===== src/rtl/aqp_esp_uart_pkg.sv =====
// Shared types and constants for the ESP link UART receiver.
// Word layout pushed into the receive FIFO: {brk_flag, byte}.
package aqp_esp_uart_pkg;

   localparam int ESP_WORD_W  = 9;
   localparam int ESP_BRK_BIT = 8;

   // Receiver frame states; PARITY is only reachable in 8E1 builds.
   typedef enum logic [2:0] {
      IDLE,
      START,
      DATA,
      PARITY,
      STOP,
      WAIT_HIGH
   } rx_state_e;

endpackage


===== src/rtl/aqp_esp_uart_rx_fifo.sv =====
// Synchronous receive FIFO for ESP words.
// Pointers carry one extra wrap bit so all 2**FIFO_AW entries are usable.
// A pop registers mem[rdptr] into rddata; rddata holds otherwise.
// A write into a full FIFO is ignored, even when a pop happens the same cycle.
module aqp_esp_uart_rx_fifo
   import aqp_esp_uart_pkg::*;
#(
   parameter int FIFO_AW = 4
) (
   input  logic                  clk,
   input  logic                  reset,
   input  logic [ESP_WORD_W-1:0] wrdata,
   input  logic                  wr_en,
   output logic [ESP_WORD_W-1:0] rddata,
   input  logic                  rd_en,
   output logic                  empty,
   output logic                  full,
   output logic [FIFO_AW:0]      count
);

   localparam int DEPTH = 2 ** FIFO_AW;

   logic [ESP_WORD_W-1:0] mem_q [DEPTH];
   logic [FIFO_AW:0]      wrptr_q;
   logic [FIFO_AW:0]      rdptr_q;
   logic [ESP_WORD_W-1:0] rddata_q;
   logic                  do_wr;
   logic                  do_rd;

   assign empty  = (wrptr_q == rdptr_q);
   assign full   = (wrptr_q[FIFO_AW-1:0] == rdptr_q[FIFO_AW-1:0]) &&
                   (wrptr_q[FIFO_AW] != rdptr_q[FIFO_AW]);
   assign count  = wrptr_q - rdptr_q;
   assign do_wr  = wr_en && !full;
   assign do_rd  = rd_en && !empty;
   assign rddata = rddata_q;

   // Pointer and read-data registers.
   always_ff @(posedge clk) begin
      if (reset) begin
         wrptr_q  <= '0;
         rdptr_q  <= '0;
         rddata_q <= '0;
      end else begin
         if (do_wr) wrptr_q <= wrptr_q + 1'b1;
         if (do_rd) begin
            rddata_q <= mem_q[rdptr_q[FIFO_AW-1:0]];
            rdptr_q  <= rdptr_q + 1'b1;
         end
      end
   end

   // Storage array write port.
   // NOTE: the array has no reset so it maps onto distributed RAM; the pointers alone define which entries are valid.
   always_ff @(posedge clk) begin
      if (do_wr) mem_q[wrptr_q[FIFO_AW-1:0]] <= wrdata;
   end

endmodule


===== src/rtl/aqp_esp_uart_rx.sv =====
// UART receiver for the ESP link: 8N1 frames into 9-bit {brk_flag, byte}
// words, buffered in a FIFO, with RTS flow control back to the ESP.
// Optional build macro AQP_ESP_UART_RX_PARITY_EN selects 8E1 framing and
// adds the sticky parity_err output.
module aqp_esp_uart_rx
   import aqp_esp_uart_pkg::*;
#(
   parameter int BIT_CYCLES = 25,
   parameter int FIFO_AW    = 4,
   parameter int RTS_MARGIN = 4
) (
   input  logic                  clk,
   input  logic                  reset,
   input  logic                  uart_rxd,
   output logic                  uart_rts_n,
   output logic [ESP_WORD_W-1:0] rddata,
   input  logic                  rd_en,
   output logic                  empty,
   output logic                  full,
   output logic                  framing_err,
   output logic                  overflow_err,
`ifdef AQP_ESP_UART_RX_PARITY_EN
   output logic                  parity_err,
`endif
   input  logic                  err_clr
);

   localparam int CNT_W = $clog2(BIT_CYCLES);
   localparam logic [CNT_W-1:0]   CNT_LAST  = CNT_W'(BIT_CYCLES - 1);
   localparam logic [CNT_W-1:0]   CNT_HALF  = CNT_W'(BIT_CYCLES / 2 - 1);
   localparam logic [FIFO_AW:0]   RTS_LEVEL = (FIFO_AW + 1)'(2 ** FIFO_AW - RTS_MARGIN);

   logic                  rx_meta_q;
   logic                  rxs_q;
   rx_state_e             state_q, state_d;
   logic [CNT_W-1:0]      cnt_q, cnt_d;
   logic [2:0]            bit_idx_q, bit_idx_d;
   logic [7:0]            shift_q, shift_d;
   logic                  brk_pending_q, brk_pending_d;
   logic                  push;
   logic                  set_framing;
   logic [ESP_WORD_W-1:0] push_word;
   logic                  brk_par_ok;
   logic                  push_ok;
   logic                  framing_err_q;
   logic                  overflow_err_q;
   logic                  rts_n_q;
   logic                  fifo_full;
   logic                  fifo_empty;
   logic [FIFO_AW:0]      fifo_count;

`ifdef AQP_ESP_UART_RX_PARITY_EN
   logic par_bit_q, par_bit_d;
   logic par_bad_q, par_bad_d;
   logic set_parity;
   logic parity_err_q;

   // A break must also have a low parity bit; a bad parity byte is never pushed.
   assign brk_par_ok = !par_bit_q;
   assign push_ok    = !par_bad_q;
   assign parity_err = parity_err_q;
`else
   assign brk_par_ok = 1'b1;
   assign push_ok    = 1'b1;
`endif

   assign push_word[ESP_BRK_BIT]     = brk_pending_q;
   assign push_word[ESP_BRK_BIT-1:0] = shift_q;

   // Two-flop synchroniser for the asynchronous serial input; idles high.
   // NOTE: clocked state uses <= so every flop samples pre-edge values regardless of statement order.
   always_ff @(posedge clk) begin
      if (reset) begin
         rx_meta_q <= 1'b1;
         rxs_q     <= 1'b1;
      end else begin
         rx_meta_q <= uart_rxd;
         rxs_q     <= rx_meta_q;
      end
   end

   // Receiver state register: FSM, bit timer, data shifter, break marker.
   always_ff @(posedge clk) begin
      if (reset) begin
         state_q       <= IDLE;
         cnt_q         <= '0;
         bit_idx_q     <= '0;
         shift_q       <= '0;
         brk_pending_q <= 1'b0;
`ifdef AQP_ESP_UART_RX_PARITY_EN
         par_bit_q     <= 1'b0;
         par_bad_q     <= 1'b0;
`endif
      end else begin
         state_q       <= state_d;
         cnt_q         <= cnt_d;
         bit_idx_q     <= bit_idx_d;
         shift_q       <= shift_d;
         brk_pending_q <= brk_pending_d;
`ifdef AQP_ESP_UART_RX_PARITY_EN
         par_bit_q     <= par_bit_d;
         par_bad_q     <= par_bad_d;
`endif
      end
   end

   // Next-state logic: mid-bit sampling, frame decode, push and error events.
   always_comb begin
      // NOTE: every output gets a default first so no path can infer a latch.
      state_d       = state_q;
      cnt_d         = cnt_q + 1'b1;
      bit_idx_d     = bit_idx_q;
      shift_d       = shift_q;
      brk_pending_d = brk_pending_q;
      push          = 1'b0;
      set_framing   = 1'b0;
`ifdef AQP_ESP_UART_RX_PARITY_EN
      par_bit_d     = par_bit_q;
      par_bad_d     = par_bad_q;
      set_parity    = 1'b0;
`endif
      unique case (state_q)
         IDLE: begin
            cnt_d = '0;
            if (!rxs_q) state_d = START;
         end
         START: begin
            if (cnt_q == CNT_HALF) begin
               cnt_d     = '0;
               bit_idx_d = '0;
               state_d   = rxs_q ? IDLE : DATA;
            end
         end
         DATA: begin
            if (cnt_q == CNT_LAST) begin
               cnt_d     = '0;
               shift_d   = {rxs_q, shift_q[7:1]};
               bit_idx_d = bit_idx_q + 1'b1;
               if (bit_idx_q == 3'd7) begin
`ifdef AQP_ESP_UART_RX_PARITY_EN
                  state_d = PARITY;
`else
                  state_d = STOP;
`endif
               end
            end
         end
`ifdef AQP_ESP_UART_RX_PARITY_EN
         PARITY: begin
            if (cnt_q == CNT_LAST) begin
               cnt_d      = '0;
               par_bit_d  = rxs_q;
               // Even parity: data ones plus parity bit must be even.
               par_bad_d  = (rxs_q != ^shift_q);
               set_parity = (rxs_q != ^shift_q);
               state_d    = STOP;
            end
         end
`endif
         STOP: begin
            if (cnt_q == CNT_LAST) begin
               cnt_d = '0;
               if (rxs_q) begin
                  push          = push_ok;
                  brk_pending_d = 1'b0;
                  state_d       = IDLE;
               end else if (shift_q == 8'h00 && brk_par_ok) begin
                  brk_pending_d = 1'b1;
                  state_d       = WAIT_HIGH;
               end else begin
                  set_framing = 1'b1;
                  state_d     = WAIT_HIGH;
               end
            end
         end
         WAIT_HIGH: begin
            cnt_d = '0;
            if (rxs_q) state_d = IDLE;
         end
         default: begin
            cnt_d   = '0;
            state_d = IDLE;
         end
      endcase
   end

   // Sticky error flags and registered RTS; a set event beats err_clr.
   always_ff @(posedge clk) begin
      if (reset) begin
         framing_err_q  <= 1'b0;
         overflow_err_q <= 1'b0;
         rts_n_q        <= 1'b0;
`ifdef AQP_ESP_UART_RX_PARITY_EN
         parity_err_q   <= 1'b0;
`endif
      end else begin
         framing_err_q  <= set_framing | (framing_err_q & ~err_clr);
         overflow_err_q <= (push & fifo_full) | (overflow_err_q & ~err_clr);
         rts_n_q        <= (fifo_count >= RTS_LEVEL);
`ifdef AQP_ESP_UART_RX_PARITY_EN
         parity_err_q   <= set_parity | (parity_err_q & ~err_clr);
`endif
      end
   end

   aqp_esp_uart_rx_fifo #(
      .FIFO_AW (FIFO_AW)
   ) u_fifo (
      .clk    (clk),
      .reset  (reset),
      .wrdata (push_word),
      .wr_en  (push),
      .rddata (rddata),
      .rd_en  (rd_en),
      .empty  (fifo_empty),
      .full   (fifo_full),
      .count  (fifo_count)
   );

   assign empty        = fifo_empty;
   assign full         = fifo_full;
   assign uart_rts_n   = rts_n_q;
   assign framing_err  = framing_err_q;
   assign overflow_err = overflow_err_q;

endmodule


===== config.mk =====
export PLATFORM = asap7
export DESIGN_NAME = aqp_esp_uart_rx
export DESIGN_NICKNAME = d
export VERILOG_FILES = /design/src/rtl/aqp_esp_uart_pkg.sv /design/src/rtl/aqp_esp_uart_rx_fifo.sv /design/src/rtl/aqp_esp_uart_rx.sv
export SDC_FILE = /design/constraint.sdc
export NUM_CORES = 1
export LEC_CHECK = 0
export BUFFER_PORTS_ARGS = -buffer_cell BUFx2_ASAP7_75t_R
export CAP_MARGIN = 20
export CORE_AREA = 0.5 0.5 16 16.2
export CORNER = BC
export DETAILED_ROUTE_END_ITERATION = 10
export DIE_AREA = 0 0 16.5 16.7
export PLACE_DENSITY_LB_ADDON = 0.12
export SLEW_MARGIN = 20
export SYNTH_ARGS = -nofsm -noshare
export SYNTH_HDL_FRONTEND = slang
export SYNTH_SLANG_ARGS = --single-unit

===== constraint.sdc =====
# times in ps, capacitances in fF
create_clock -name clk -period 240 [get_ports clk]
set_clock_uncertainty 10 [all_clocks]
set_input_delay 0 -clock clk [delete_from_list [all_inputs] [get_ports clk]]
set_output_delay 0 -clock clk [all_outputs]
set_load 5 [all_outputs]

==> impl_metrics.sql, run 1 <==
INSERT INTO impl_metrics (metric_group, metric, value, unit) VALUES
('run_status', 'outcome', 'finished, violations left', ''),
('run_status', 'failed_checks', 'setup timing', ''),
('routing', 'vias', '9455', ''),
('power_and_ir_drop', 'power.leakage', '0.1232', 'uW'),
('critical_path', 'worstPathCellList', 'XOR2x1, OR5x2, INVx3, OR5x2, OR4x1, BUFx6f, NAND2x1, OA21x2', ''),
('power_and_ir_drop', 'fin_total_pwr', '2527', 'uW'),
('synthesis', 'synth_fp_nets', '1059', ''),
('global_routing', 'first_global_vias', '8242', ''),
('die', 'num_io_pins', '19', ''),
('layout', 'antenna_cells', '0', ''),
('routing', 'drt.antenna.violating_nets', '0', ''),
('synthesis', 'synth_warnings', '1', ''),
('routing', 'top_signal_layer_used', 'M5', ''),
('critical_path', 'worstSetupEndpointType', 'register', ''),
('synthesis', 'synthAdderAreaFrac', '0.1516', '%'),
('routing', 'post_drt_via_cell_ratio', '7.582', ''),
('global_routing', 'grt_start_max_net_pins', '77', ''),
('critical_path', 'cpMaxStageDelayCell', 'DFFHQNx3', ''),
('routing', 'dr.pass1.iters', '4', ''),
('place', 'place_congestion', '0.5579', ''),
('critical_path', 'worstSetupStartpoint', 'u_fifo.rdptr_q[0]$_SDFFE_PP0P_', ''),
('routing', 'dr_wl_cell', '2.353', 'microns'),
('sta', 'setup_repair_after_global_routing_missed_its_margin', 'true', ''),
('critical_path', 'critPathMaxStageDelay', '49', 'ps'),
('place', 'io_buffers', '18', ''),
('place', 'post-dp-hpwl', '1876', 'microns'),
('critical_path', 'worst-endpoint-arrival', '298', 'ps'),
('power_and_ir_drop', 'peakVddDrop', '6.353', 'mV'),
('global_routing', 'grt_first_pass_wirelength', '4343', 'microns'),
('synthesis', 'synth.yosys.seq_area_share', '40.72', '%'),
('layout', 'number_of_fill_cells', '1281', ''),
('clock_network', 'worstSkewPairLatency', '65', 'ps'),
('min_path', 'worstHoldPathType', 'in -> reg', ''),
('synthesis', 'synth_area_per_cell', '0.1278', 'sq um'),
('synthesis', 'post_synth_main_area_contributors', 'DFFHQNx1, NAND2x1, AOI21x1', ''),
('die', 'die-area', '275.6', 'sq um'),
('synthesis', 'proportion_of_netlist_area_held_by_the_largest_area_contributor', '40.72', '%'),
('clock_network', 'clkSlewWorstSetupHoldPaths', '14', 'ps'),
('global_routing', 'gr_overflow_total', '0', ''),
('die', 'fp.dieW', '16.50', 'microns'),
('clock_network', 'cts_num_sinks', '188', ''),
('critical_path', 'path_max_fanout', '16', ''),
('sta', 'worst_pin_slew', '92.63', 'ps'),
('clock_network', 'cts_tree', 'built', ''),
('synthesis', 'netlist_area', '134.6', 'sq um'),
('sta', 'fmaxAchievable', '3951', 'MHz'),
('routing', 'wl_m4', '251', 'microns'),
('synthesis', 'post-synth-top-count-cell', 'DFFHQNx1', ''),
('routing', 'detail_route.drc_violations', '0', ''),
('synthesis', 'synth_simple_gate_area_share', '23.78', '%'),
('die', 'fp-row-count', '58', ''),
('die', 'die_h', '16.70', 'microns'),
('routing', 'route.final.wire_length', '2934', 'microns'),
('synthesis', 'yosys.cell_types.count', '34', ''),
('sta', 'holdWs', '8.290', 'ps'),
('global_routing', 'grt_use_total', '12.72', '%'),
('sta', 'timing.final.ws_setup', '-13.08', 'ps'),
('sta', 'setup_viol', '113', ''),
('critical_path', 'worst-setup-path-type', 'reg -> reg', ''),
('sta', 'final_period_minus_worst_setup_slack', '253.1', 'ps'),
('run', 'max-cap-violations', '0', ''),
('sta', 'final-max-slew-violation-count', '0', ''),
('routing', 'm2Wirelength', '1116', 'microns'),
('critical_path', 'cp_common_cell', 'OR5x2', ''),
('die', 'fp.coreArea', '241.9', 'sq um'),
('synthesis', 'postSynth.asyncResetShare', '0', '%'),
('synthesis', 'postSynthRegisterBits', '188', ''),
('routing', 'm3RoutedLength', '1516', 'microns'),
('critical_path', 'regToRegStartpoint', 'u_fifo.rdptr_q[0]$_SDFFE_PP0P_', ''),
('layout', 'layout.nets', '1125', ''),
('synthesis', 'synth_compound_gate_area_share', '25.20', '%');
## sequential cells by signal (all words and copies together), names as in the netlist
name	flops
overflow_err	1
rx_meta_q	1
state_q	3
u_fifo.mem_q	144
framing_err	1
cnt_q	5
u_fifo.rddata	9
shift_q	8
rxs_q	1
u_fifo.wrptr_q	5
bit_idx_q	3
uart_rts_n	1
brk_pending_q	1
u_fifo.rdptr_q	5
## report_power, final
| part | internal [uW] | switching, uW | total, uW |
|---|---|---|---|
| clock | 697 | 473 | 1170 |
| sequential | 1190 | 7.37 | 1200 |
| combinational | 73.5 | 81.7 | 155 |
## layout by cell type (no fill, tap or decap), types with 7 or more instances in the layout
cell type and count:
NOR2x1 11, BUFx3 54, AND4x1 9, AND2x4 22
BUFx2 43, OR2x2 10, NAND2x1 122, OR3x1 29
INVx1 95, OR3x2 10, NAND2x2 17, AND3x1 24
AO21x1 51, OA21x2 75, BUFx6f 25, XNOR2x2 10
AND2x2 87, OR4x1 7, BUFx10 16, OA211x2 78
AOI21x1 83, DFFHQNx1 186
## routing by layer
layer / vias up / global-route usage (%)
M7: - / 0
M6: 0 / 0
M1: 3661 / -
M5: 0 / 2.311
M3: 477 / 26.93
M2: 5265 / 30.46
M4: 52 / 2.045
## path summary, 6_finish.rpt
check	cells past startpoint	endpoint	slack, ps
setup reg to reg	8	u_fifo.mem_q[14][3]$_DFFE_PP_	-13
setup / recovery	8	u_fifo.mem_q[14][3]$_DFFE_PP_	-13
hold reg to reg	1	rxs_q$_SDFF_PP1_	21
hold / removal	7	uart_rts_n$_SDFF_PP0_	8
## area by class of cell
class,instances,area [sq um],area share (%)
Timing Repair Buffer,124,12.07,7.869
Clock inverter,5,1.021,0.6653
Tap cell,116,3.383,2.205
Multi-Input combinational cell,690,71.94,46.89
Inverter,98,4.359,2.842
Sequential cell,188,54.86,35.76
Clock buffer,26,5.774,3.764
## logic make-up after synthesis
logic type                 count (synthesis)
DFF                                      188
buffers and inverters                    181
adders and majority gates                  1
and+or+nand+nor                          359
xor gates and xnor gates                  16
AOI/OAI and AO/OA                        308
## through the flow
stage          setup WS, ps  area, sq um  setup TNS [ps]
2_1_floorplan        -15.83        135.4          -787.8
5_1_grt              -15.26        153.4           -1110
4_1_cts              -8.469        149.3          -395.0
6_report             -13.08        153.4          -602.7
3_3_place_gp         -19.60        140.0          -966.1
3_5_place_dp         -23.04        140.0           -1229
## critical path, delay by kind of cell, from the launching register on
kind | cells | cell delay [ps]
flops | 1 | 49
compound gates | 1 | 17
xor+xnor | 1 | 18
buf+inv | 2 | 24
simple gates | 4 | 112
## repair_timing
item / in CTS / in global routing
endpoints found under the setup margin: 119 / 143
hold buffers: 24 / 0
pin swaps: 7 / 7
setup buffers: 1 / 6
cloned: 3 / 9
hold endpoints to repair: 31 / 0
resized for setup: 14 / 61
No activity file was read; power rests on OpenSTA's default activity.
==> run 2: changes to the inputs <==
--- a/config.mk
+++ b/config.mk
@@ -5,14 +5,16 @@
 export SDC_FILE = /design/constraint.sdc
 export NUM_CORES = 1
 export LEC_CHECK = 0
+export ABC_AREA = 1
 export BUFFER_PORTS_ARGS = -buffer_cell BUFx2_ASAP7_75t_R
 export CAP_MARGIN = 20
-export CORE_AREA = 0.5 0.5 16 16.2
+export CORE_AREA = 0.5 0.5 18.3 18.5
 export CORNER = BC
 export DETAILED_ROUTE_END_ITERATION = 10
-export DIE_AREA = 0 0 16.5 16.7
+export DIE_AREA = 0 0 18.8 19
 export PLACE_DENSITY_LB_ADDON = 0.12
 export SLEW_MARGIN = 20
 export SYNTH_ARGS = -nofsm -noshare
 export SYNTH_HDL_FRONTEND = slang
 export SYNTH_SLANG_ARGS = --single-unit
+export TNS_END_PERCENT = 10
==> run 2 against run 1 <==
- the run still ends with setup timing unresolved
- fmax increased by 1.4%
- global-route usage decreased by 0.41 points
- non-clock buffer count increased by 14
- register-to-register slack improved by 4 ps
- sequential power about the same
- setup slack improved by 3.5 ps
- largest cell class unchanged
- largest power group is now clock
- highest routed layer unchanged
==> impl_metrics.sql, run 2 <==
INSERT INTO impl_metrics (metric_group, metric, value, unit) VALUES
('routing', 'detail_route.drc_violations', '0', ''),
('power_and_ir_drop', 'p_int', '1984', 'uW'),
('sta', 'final-max-slew-violation-count', '0', ''),
('clock_network', 'cts_made_buffers', '17', ''),
('layout', 'synthToLayoutAreaGrowth', '7.736', '%'),
('run_status', 'outcome', 'finished, violations left', ''),
('clock_network', 'root_buffer', 'BUFx4', ''),
('synthesis', 'synth.top_cells.by_count', 'DFFHQNx1, INVx1, OAI21x1', ''),
('synthesis', 'combinational_family_with_the_most_area_after_synthesis', 'simple AND/OR/NAND/NOR gates', ''),
('routing', 'vias', '10599', ''),
('critical_path', 'worstSetupEndpointType', 'register', ''),
('die', 'fp.coreArea', '315.6', 'sq um'),
('synthesis', 'post_synth_main_area_contributors', 'DFFHQNx1, NAND3x2, OAI21x1', ''),
('routing', 'detail_route.iter0.violations', '182', ''),
('synthesis', 'dominantRegCellSynth', 'DFFHQNx1', ''),
('die', 'floorplan.initialDensity', '57.50', '%'),
('power_and_ir_drop', 'peakVddDrop', '5.688', 'mV'),
('power_and_ir_drop', 'combinationalPowerShare', '2.1', '%'),
('synthesis', 'yosys.area_share.xor_xnor', '1.269', '%'),
('global_routing', 'first_global_vias', '9793', ''),
('critical_path', 'worstSetupStartpointType', 'register', ''),
('synthesis', 'postSynthRegisterBits', '188', ''),
('place', 'place_congestion', '0.5728', ''),
('synthesis', 'netlist_area', '181.5', 'sq um'),
('global_routing', 'grt_first_pass_wirelength', '5380', 'microns'),
('synthesis', 'synth_area_per_cell', '0.1410', 'sq um'),
('power_and_ir_drop', 'part_of_the_power_in_registers', '47.3', '%'),
('critical_path', 'path_max_fanout', '36', ''),
('sta', 'max_slew_margin', '39.11', '%'),
('synthesis', 'synth_cells', '1287', ''),
('synthesis', 'synth.yosys.seq_area_share', '30.21', '%'),
('synthesis', 'synth_fp_nets', '1293', ''),
('die', 'die_h', '19', 'microns'),
('sta', 'fmaxAchievable', '4007', 'MHz'),
('synthesis', 'yosys.cell_types.count', '38', ''),
('critical_path', 'worst-setup-path-type', 'reg -> reg', ''),
('synthesis', 'synthDominantAreaCellType', 'DFFHQNx1', ''),
('power_and_ir_drop', 'power_frac_clock', '50.6', '%'),
('synthesis', 'synth_simple_gate_area_share', '34.56', '%'),
('clock_network', 'htree_num_levels', '4', ''),
('power_and_ir_drop', 'power.share.switching', '20.65', '%'),
('run_status', 'failed_checks', 'setup timing', ''),
('layout', 'layout.nets', '1352', ''),
('place', 'post_dp_cell_area', '186.2', 'sq um'),
('min_path', 'worstHoldPathType', 'in -> reg', ''),
('layout', 'largest_reg_flops', '144', ''),
('synthesis', 'synthAdderAreaFrac', '0.1848', '%'),
('sta', 'final_period_minus_worst_setup_slack', '249.6', 'ps'),
('layout', 'fin_cells', '1491', ''),
('power_and_ir_drop', 'power_switching', '516.4', 'uW'),
('sta', 'worst_pin_slew', '194.8', 'ps'),
('synthesis', 'synth_warnings', '1', ''),
('routing', 'route.final.wire_length', '3430', 'microns'),
('sta', 'setup_repair_after_global_routing_missed_its_margin', 'true', ''),
('sta', 'final-hold-violation-count', '0', ''),
('sta', 'timing.final.ws_setup', '-9.557', 'ps'),
('layout', 'mostFrequentLayoutCell', 'OAI21x1', ''),
('synthesis', 'proportion_of_netlist_area_held_by_the_largest_area_contributor', '30.21', '%'),
('place', 'io_buffers', '18', ''),
('layout', 'finish.instance_area', '195.5', 'sq um'),
('clock_network', 'clock_path_buffers', '2', ''),
('clock_network', 'cts_num_sinks', '188', ''),
('layout', 'drive_gt1_share', '29.29', '%'),
('die', 'die-area', '357.2', 'sq um'),
('layout', 'antenna_cells', '0', ''),
('synthesis', 'synth_compound_gate_area_share', '23.10', '%'),
('sta', 'fin_crit_sh', '104.0', '%'),
('global_routing', 'grt_use_total', '12.31', '%'),
('global_routing', 'grt_start_max_net_pins', '37', ''),
('synthesis', 'post-synth-top-count-cell', 'DFFHQNx1', ''),
('power_and_ir_drop', 'power_per_cell_area', '12790', 'mW/mm^2'),
('place', 'place_inst', '1433', ''),
('run', 'max-cap-violations', '0', ''),
('routing', 'drt.antenna.violating_nets', '0', ''),
('critical_path', 'worst-endpoint-required', '293', 'ps'),
('die', 'num_io_pins', '19', ''),
('power_and_ir_drop', 'power.leakage', '0.1344', 'uW'),
('clock_network', 'clkSlewWorstSetupHoldPaths', '13', 'ps'),
('synthesis', 'postSynth.asyncResetShare', '0', '%'),
('clock_network', 'cts_tree', 'built', ''),
('clock_network', 'worstSkewPairLatency', '65', 'ps'),
('routing', 'dr.pass1.iters', '4', ''),
('routing', 'dr_wl_cell', '2.300', 'microns'),
('die', 'fp-row-count', '66', ''),
('critical_path', 'worst-endpoint-arrival', '302', 'ps'),
('routing', 'post_drt_via_cell_ratio', '7.109', ''),
('global_routing', 'gr_overflow_total', '0', ''),
('layout', 'layout.cells.most_common_list', 'OAI21x1, INVx1, DFFHQNx1', ''),
('die', 'fp.dieW', '18.80', 'microns'),
('sta', 'setup_viol', '16', ''),
('place', 'post-dp-hpwl', '2461', 'microns');
==> run 2: changes by cell type in the layout (fill, tap and decap cells not counted), sizes merged, moves of 14 or more <==
cell,previous run,this run
AOI21,83,58
OA21,75,11
AOI211,0,17
AND2,109,20
NOR2,11,80
BUF,150,164
OA211,78,9
OR3,39,0
INV,101,199
AND3,29,9
NAND2,139,164
NAND3,0,136
OAI21,6,187
AO21,51,79
==> run 2: final timing paths <==
path | end | start | slack, ps | depth (start not counted)
worst max-delay path | u_fifo.mem_q[0][2]$_DFFE_PP_ | u_fifo.wrptr_q[3]$_SDFFE_PP0P_ | -10 | 5
worst min-delay path | u_fifo.rdptr_q[3]$_SDFFE_PP0P_ | rd_en | 10 | 9
worst max register to register | u_fifo.mem_q[0][2]$_DFFE_PP_ | u_fifo.wrptr_q[3]$_SDFFE_PP0P_ | -10 | 5
worst min register to register | rxs_q$_SDFF_PP1_ | rx_meta_q$_SDFF_PP1_ | 22 | 1
==> run 2: power by group through the flow <==
| stage | logic [uW] | clock network (uW) | registers [uW] |
|---|---|---|---|
| after detailed placement | 44.3 | 0 | 1220 |
| after CTS | 51.2 | 1280 | 1180 |
| after global placement | 44.3 | 0 | 1220 |
| after global routing | 54.0 | 1310 | 1180 |
| after floorplan | 37.0 | 0 | 1220 |
| final | 51.4 | 1270 | 1180 |
==> run 2: worst max-delay path, stage by stage (launching register included) <==
cell and delay, ps:
DFFHQNx2 54, BUFx6f 21, AND2x2 21, BUFx24 24, NAND3x2 48, NAND2x2 8
==> run 2: stage by stage <==
| stage | utilization (%) | power, uW | TNS, ps | worst slack [ps] | hold WS, ps |
|---|---|---|---|---|---|
| after detailed placement | 59.00 | 1269 | 0 | 0.7748 | 6.531 |
| after floorplan | - | 1262 | 0 | 0.2903 | -5.449 |
| final | 61.95 | 2501 | -112.8 | -9.557 | 10.33 |
| after CTS | 61.83 | 2512 | 0 | 2.395 | 4.486 |
| after global routing | 61.95 | 2548 | -127.8 | -6.281 | 8.586 |
| after global placement | 59.00 | 1269 | 0 | 2.220 | 6.590 |
==> run 2: logic make-up (layout without fill, tap and decap cells) <==
group / count (synthesis) / in the layout
flip-flops: 188 / 188
AO/OA/AOI/OAI: 370 / 370
adder cells (fa/ha/maj): 2 / 2
AND/OR/NAND/NOR: 421 / 421
buffers and inverters: 292 / 364
XOR/XNOR: 14 / 14
==> run 2: final cells by class <==
class	count	area (sq um)
clock inverters	6	0.7582
well taps	132	3.849
repair buffers	138	13.72
clock buffers	26	6.371
fillers	1655	120.1
flip-flops and latches	188	54.88
inverters	194	8.617
multi-input cells	807	107.3
==> run 2: per-layer routing <==
layer / wire length (microns) / vias up / global-route usage, %
M7: 0 / - / 0
M6: 0 / 0 / 0
M5: 31 / 0 / 1.942
M4: 234 / 22 / 2.185
M3: 1759 / 358 / 25.18
M2: 1405 / 6037 / 30.55
M1: - / 4182 / -
==> run 2: repair_timing <==
item	CTS	global route
hold buffers	25	0
setup buffers	0	1
endpoints found under the setup margin	0	72
resized for setup	0	10
hold endpoints to repair	44	0
==> run 3: changes to the inputs <==
--- a/config.mk
+++ b/config.mk
@@ -8,13 +8,15 @@
 export ABC_AREA = 1
 export BUFFER_PORTS_ARGS = -buffer_cell BUFx2_ASAP7_75t_R
 export CAP_MARGIN = 20
-export CORE_AREA = 0.5 0.5 18.3 18.5
+export CORE_AREA = 1.2 1.2 18.6 18.8
 export CORNER = BC
 export DETAILED_ROUTE_END_ITERATION = 10
-export DIE_AREA = 0 0 18.8 19
+export DIE_AREA = 0 0 19.8 20
 export PLACE_DENSITY_LB_ADDON = 0.12
 export SLEW_MARGIN = 20
 export SYNTH_ARGS = -nofsm -noshare
 export SYNTH_HDL_FRONTEND = slang
+export SYNTH_HIERARCHICAL = 1
+export SYNTH_MINIMUM_KEEP_SIZE = 0
 export SYNTH_SLANG_ARGS = --single-unit
 export TNS_END_PERCENT = 10
==> run 3 against run 2 <==
- the run now ends clean
- register-to-register slack better by 15 ps
- fmax is 6.6% higher
- via count down 0.53%
- sequential cell count did not move
- setup slack improved by 15 ps
- synthesized area down 6.8%
- clock power decreased by 14%
- highest routed layer unchanged
- routed wire length shrank 6.8%
- power fell by 5.8%
- clock-buffer cell count grew 3
- die area is 11% higher
- hold slack worse by 5.9 ps
==> impl_metrics.sql, run 3 <==
INSERT INTO impl_metrics (metric_group, metric, value, unit) VALUES
('run_status', 'outcome', 'completed', ''),
('critical_path', 'worst-setup-path-type', 'reg -> reg', ''),
('routing', 'drt.antenna.violating_nets', '0', ''),
('layout', 'layout.cells.most_common_list', 'NAND2x1, DFFHQNx1, NAND3x1', ''),
('synthesis', 'synth_fp_nets', '1318', ''),
('routing', 'dr.pass1.iters', '3', ''),
('sta', 'fmaxAchievable', '4270', 'MHz'),
('routing', 'detail_route.iter0.violations', '250', ''),
('die', 'fp-row-count', '64', ''),
('die', 'die_h', '20', 'microns'),
('routing', 'dr_wl_cell', '2.146', 'microns'),
('place', 'place_inst', '1432', ''),
('min_path', 'holdCritStartpoint', 'rd_en', ''),
('synthesis', 'synth_cells', '1311', ''),
('power_and_ir_drop', 'power_per_cell_area', '13190', 'mW/mm^2'),
('sta', 'final-hold-violation-count', '0', ''),
('critical_path', 'r2r_cells', '11', ''),
('min_path', 'worstHoldPathType', 'in -> reg', ''),
('sta', 'final-max-slew-violation-count', '0', ''),
('layout', 'layout.nets', '1357', ''),
('clock_network', 'root_buffer', 'BUFx4', ''),
('layout', 'antenna_cells', '0', ''),
('die', 'num_io_pins', '19', ''),
('layout', 'fin_cells', '1490', ''),
('power_and_ir_drop', 'power.leakage', '0.1286', 'uW'),
('power_and_ir_drop', 'fin_total_pwr', '2354', 'uW'),
('place', 'io_buffers', '18', ''),
('sta', 'holdWs', '4.435', 'ps'),
('layout', 'synthToLayoutAreaGrowth', '5.553', '%'),
('critical_path', 'rr_endpoint', 'u_fifo/mem_q[6][4]$_DFFE_PP_', ''),
('die', 'fp.coreArea', '299.5', 'sq um'),
('global_routing', 'gr_overflow_total', '0', ''),
('clock_network', 'clkSlewWorstSetupHoldPaths', '14', 'ps'),
('clock_network', 'cts_made_buffers', '17', ''),
('clock_network', 'clock_path_buffers', '2', ''),
('clock_network', 'cts_num_sinks', '188', ''),
('die', 'fp.dieW', '19.80', 'microns'),
('critical_path', 'path_max_fanout', '16', ''),
('place', 'post-dp-hpwl', '2236', 'microns'),
('sta', 'setup_viol', '0', ''),
('power_and_ir_drop', 'peakVddDrop', '5.877', 'mV'),
('sta', 'timing.final.ws_setup', '5.809', 'ps'),
('synthesis', 'netlist_area', '169.1', 'sq um'),
('global_routing', 'first_global_vias', '9291', ''),
('min_path', 'min_delay_worst_endpoint', 'u_fifo/rdptr_q[1]$_SDFFE_PP0P_', ''),
('sta', 'max_slew_margin', '63.88', '%'),
('routing', 'post_drt_via_cell_ratio', '7.076', ''),
('place', 'place_congestion', '0.5575', ''),
('place', 'pre_cts_slack', '8.275', 'ps'),
('sta', 'worst_pin_slew', '115.6', 'ps'),
('layout', 'mostFrequentLayoutCell', 'NAND2x1', ''),
('sta', 'setup_repair_after_global_routing_missed_its_margin', 'true', ''),
('sta', 'fin_crit_sh', '97.58', '%'),
('clock_network', 'htree_num_levels', '4', ''),
('critical_path', 'worst-endpoint-required', '283', 'ps'),
('global_routing', 'grt_first_pass_wirelength', '4977', 'microns'),
('critical_path', 'worstSetupEndpointType', 'register', ''),
('layout', 'drive_gt1_share', '19.75', '%'),
('routing', 'route.final.wire_length', '3197', 'microns'),
('routing', 'vias', '10543', ''),
('sta', 'final_period_minus_worst_setup_slack', '234.2', 'ps'),
('synthesis', 'synth_area_per_cell', '0.1290', 'sq um'),
('routing', 'detail_route.drc_violations', '0', ''),
('die', 'die-area', '396.0', 'sq um'),
('global_routing', 'grt_use_total', '9.940', '%'),
('min_path', 'timing.hold.worst_path_depth', '9', ''),
('run', 'max-cap-violations', '0', ''),
('clock_network', 'worstSkewPairLatency', '65', 'ps'),
('critical_path', 'reg2reg_slack', '6', 'ps'),
('synthesis', 'synth_warnings', '33', ''),
('clock_network', 'cts_tree', 'built', ''),
('die', 'floorplan.initialDensity', '56.46', '%'),
('global_routing', 'grt_start_max_net_pins', '24', ''),
('layout', 'largest_reg_flops', '144', ''),
('critical_path', 'regToRegStartpoint', 'cnt_q[2]$_SDFF_PP0_', ''),
('critical_path', 'worstSetupStartpointType', 'register', ''),
('critical_path', 'worst-endpoint-arrival', '277', 'ps');
-- run 3: worst max-delay path by stage --
stage | start | slack [ps] | cells past startpoint | end
after floorplan | u_fifo/rdptr_q[0]$_SDFFE_PP0P_ | 3 | 9 | uart_rts_n$_SDFF_PP0_
after global placement | u_fifo/rdptr_q[0]$_SDFFE_PP0P_ | 9 | 8 | u_fifo/mem_q[5][7]$_DFFE_PP_
after detailed placement | u_fifo/rdptr_q[0]$_SDFFE_PP0P_ | 8 | 8 | u_fifo/mem_q[4][4]$_DFFE_PP_
after CTS | u_fifo/rdptr_q[0]$_SDFFE_PP0P_ | 2 | 6 | full
after global routing | cnt_q[2]$_SDFF_PP0_ | -2 | 11 | u_fifo/mem_q[3][5]$_DFFE_PP_
final | cnt_q[2]$_SDFF_PP0_ | 6 | 11 | u_fifo/mem_q[6][4]$_DFFE_PP_
-- run 3: timing repair --
action / 4_1_cts / 5_1_grt
setup buffers: 0 / 2
setup endpoints to repair: 0 / 14
resized for setup: 0 / 2
endpoints found under the hold margin: 35 / 0
hold buffers: 25 / 0
-- run 3: where the power goes --
| group | switching, uW | internal, uW |
|---|---|---|
| clock | 443 | 643 |
| sequential | 2.69 | 1180 |
| combinational | 51.1 | 32.6 |
-- run 3: cell type report --
| class | instances | area, sq um |
|---|---|---|
| fillers | 1590 | 121.0 |
| multi-input cells | 883 | 96.32 |
| flip-flops and latches | 188 | 54.84 |
| repair buffers | 120 | 11.62 |
| inverters | 140 | 6.269 |
| clock buffers | 29 | 5.584 |
| well taps | 128 | 3.732 |
| clock inverters | 2 | 0.1458 |
-- run 3: routing by layer --
layer / GRT usage, % / wire length (microns) / vias up
M5: 1.836 / 40 / 0
M2: 25.80 / 1434 / 5865
M7: 0 / 0 / -
M6: 0 / 0 / 0
M3: 18.98 / 1511 / 366
M4: 1.770 / 210 / 34
M1: - / - / 4278
-- run 3: critical path: stages (launching register included) --
cell	delay, ps
DFFHQNx1	42
INVx3	9
NOR2x2	10
INVx3	7
NOR2x2	8
AND3x1	22
INVx1	9
AOI21x1	22
BUFx6f	25
BUFx6f	24
NAND3x1	10
NAND2x1	12
-- run 3: through the flow --
stage	cell area [sq um]	util [%]	TNS (ps)
final	178.5	59.59	0
after global routing	178.5	59.59	-9.206
after CTS	178.2	59.50	0
after detailed placement	170.7	56.98	0
after global placement	170.7	56.98	0
after floorplan	169.2	-	0
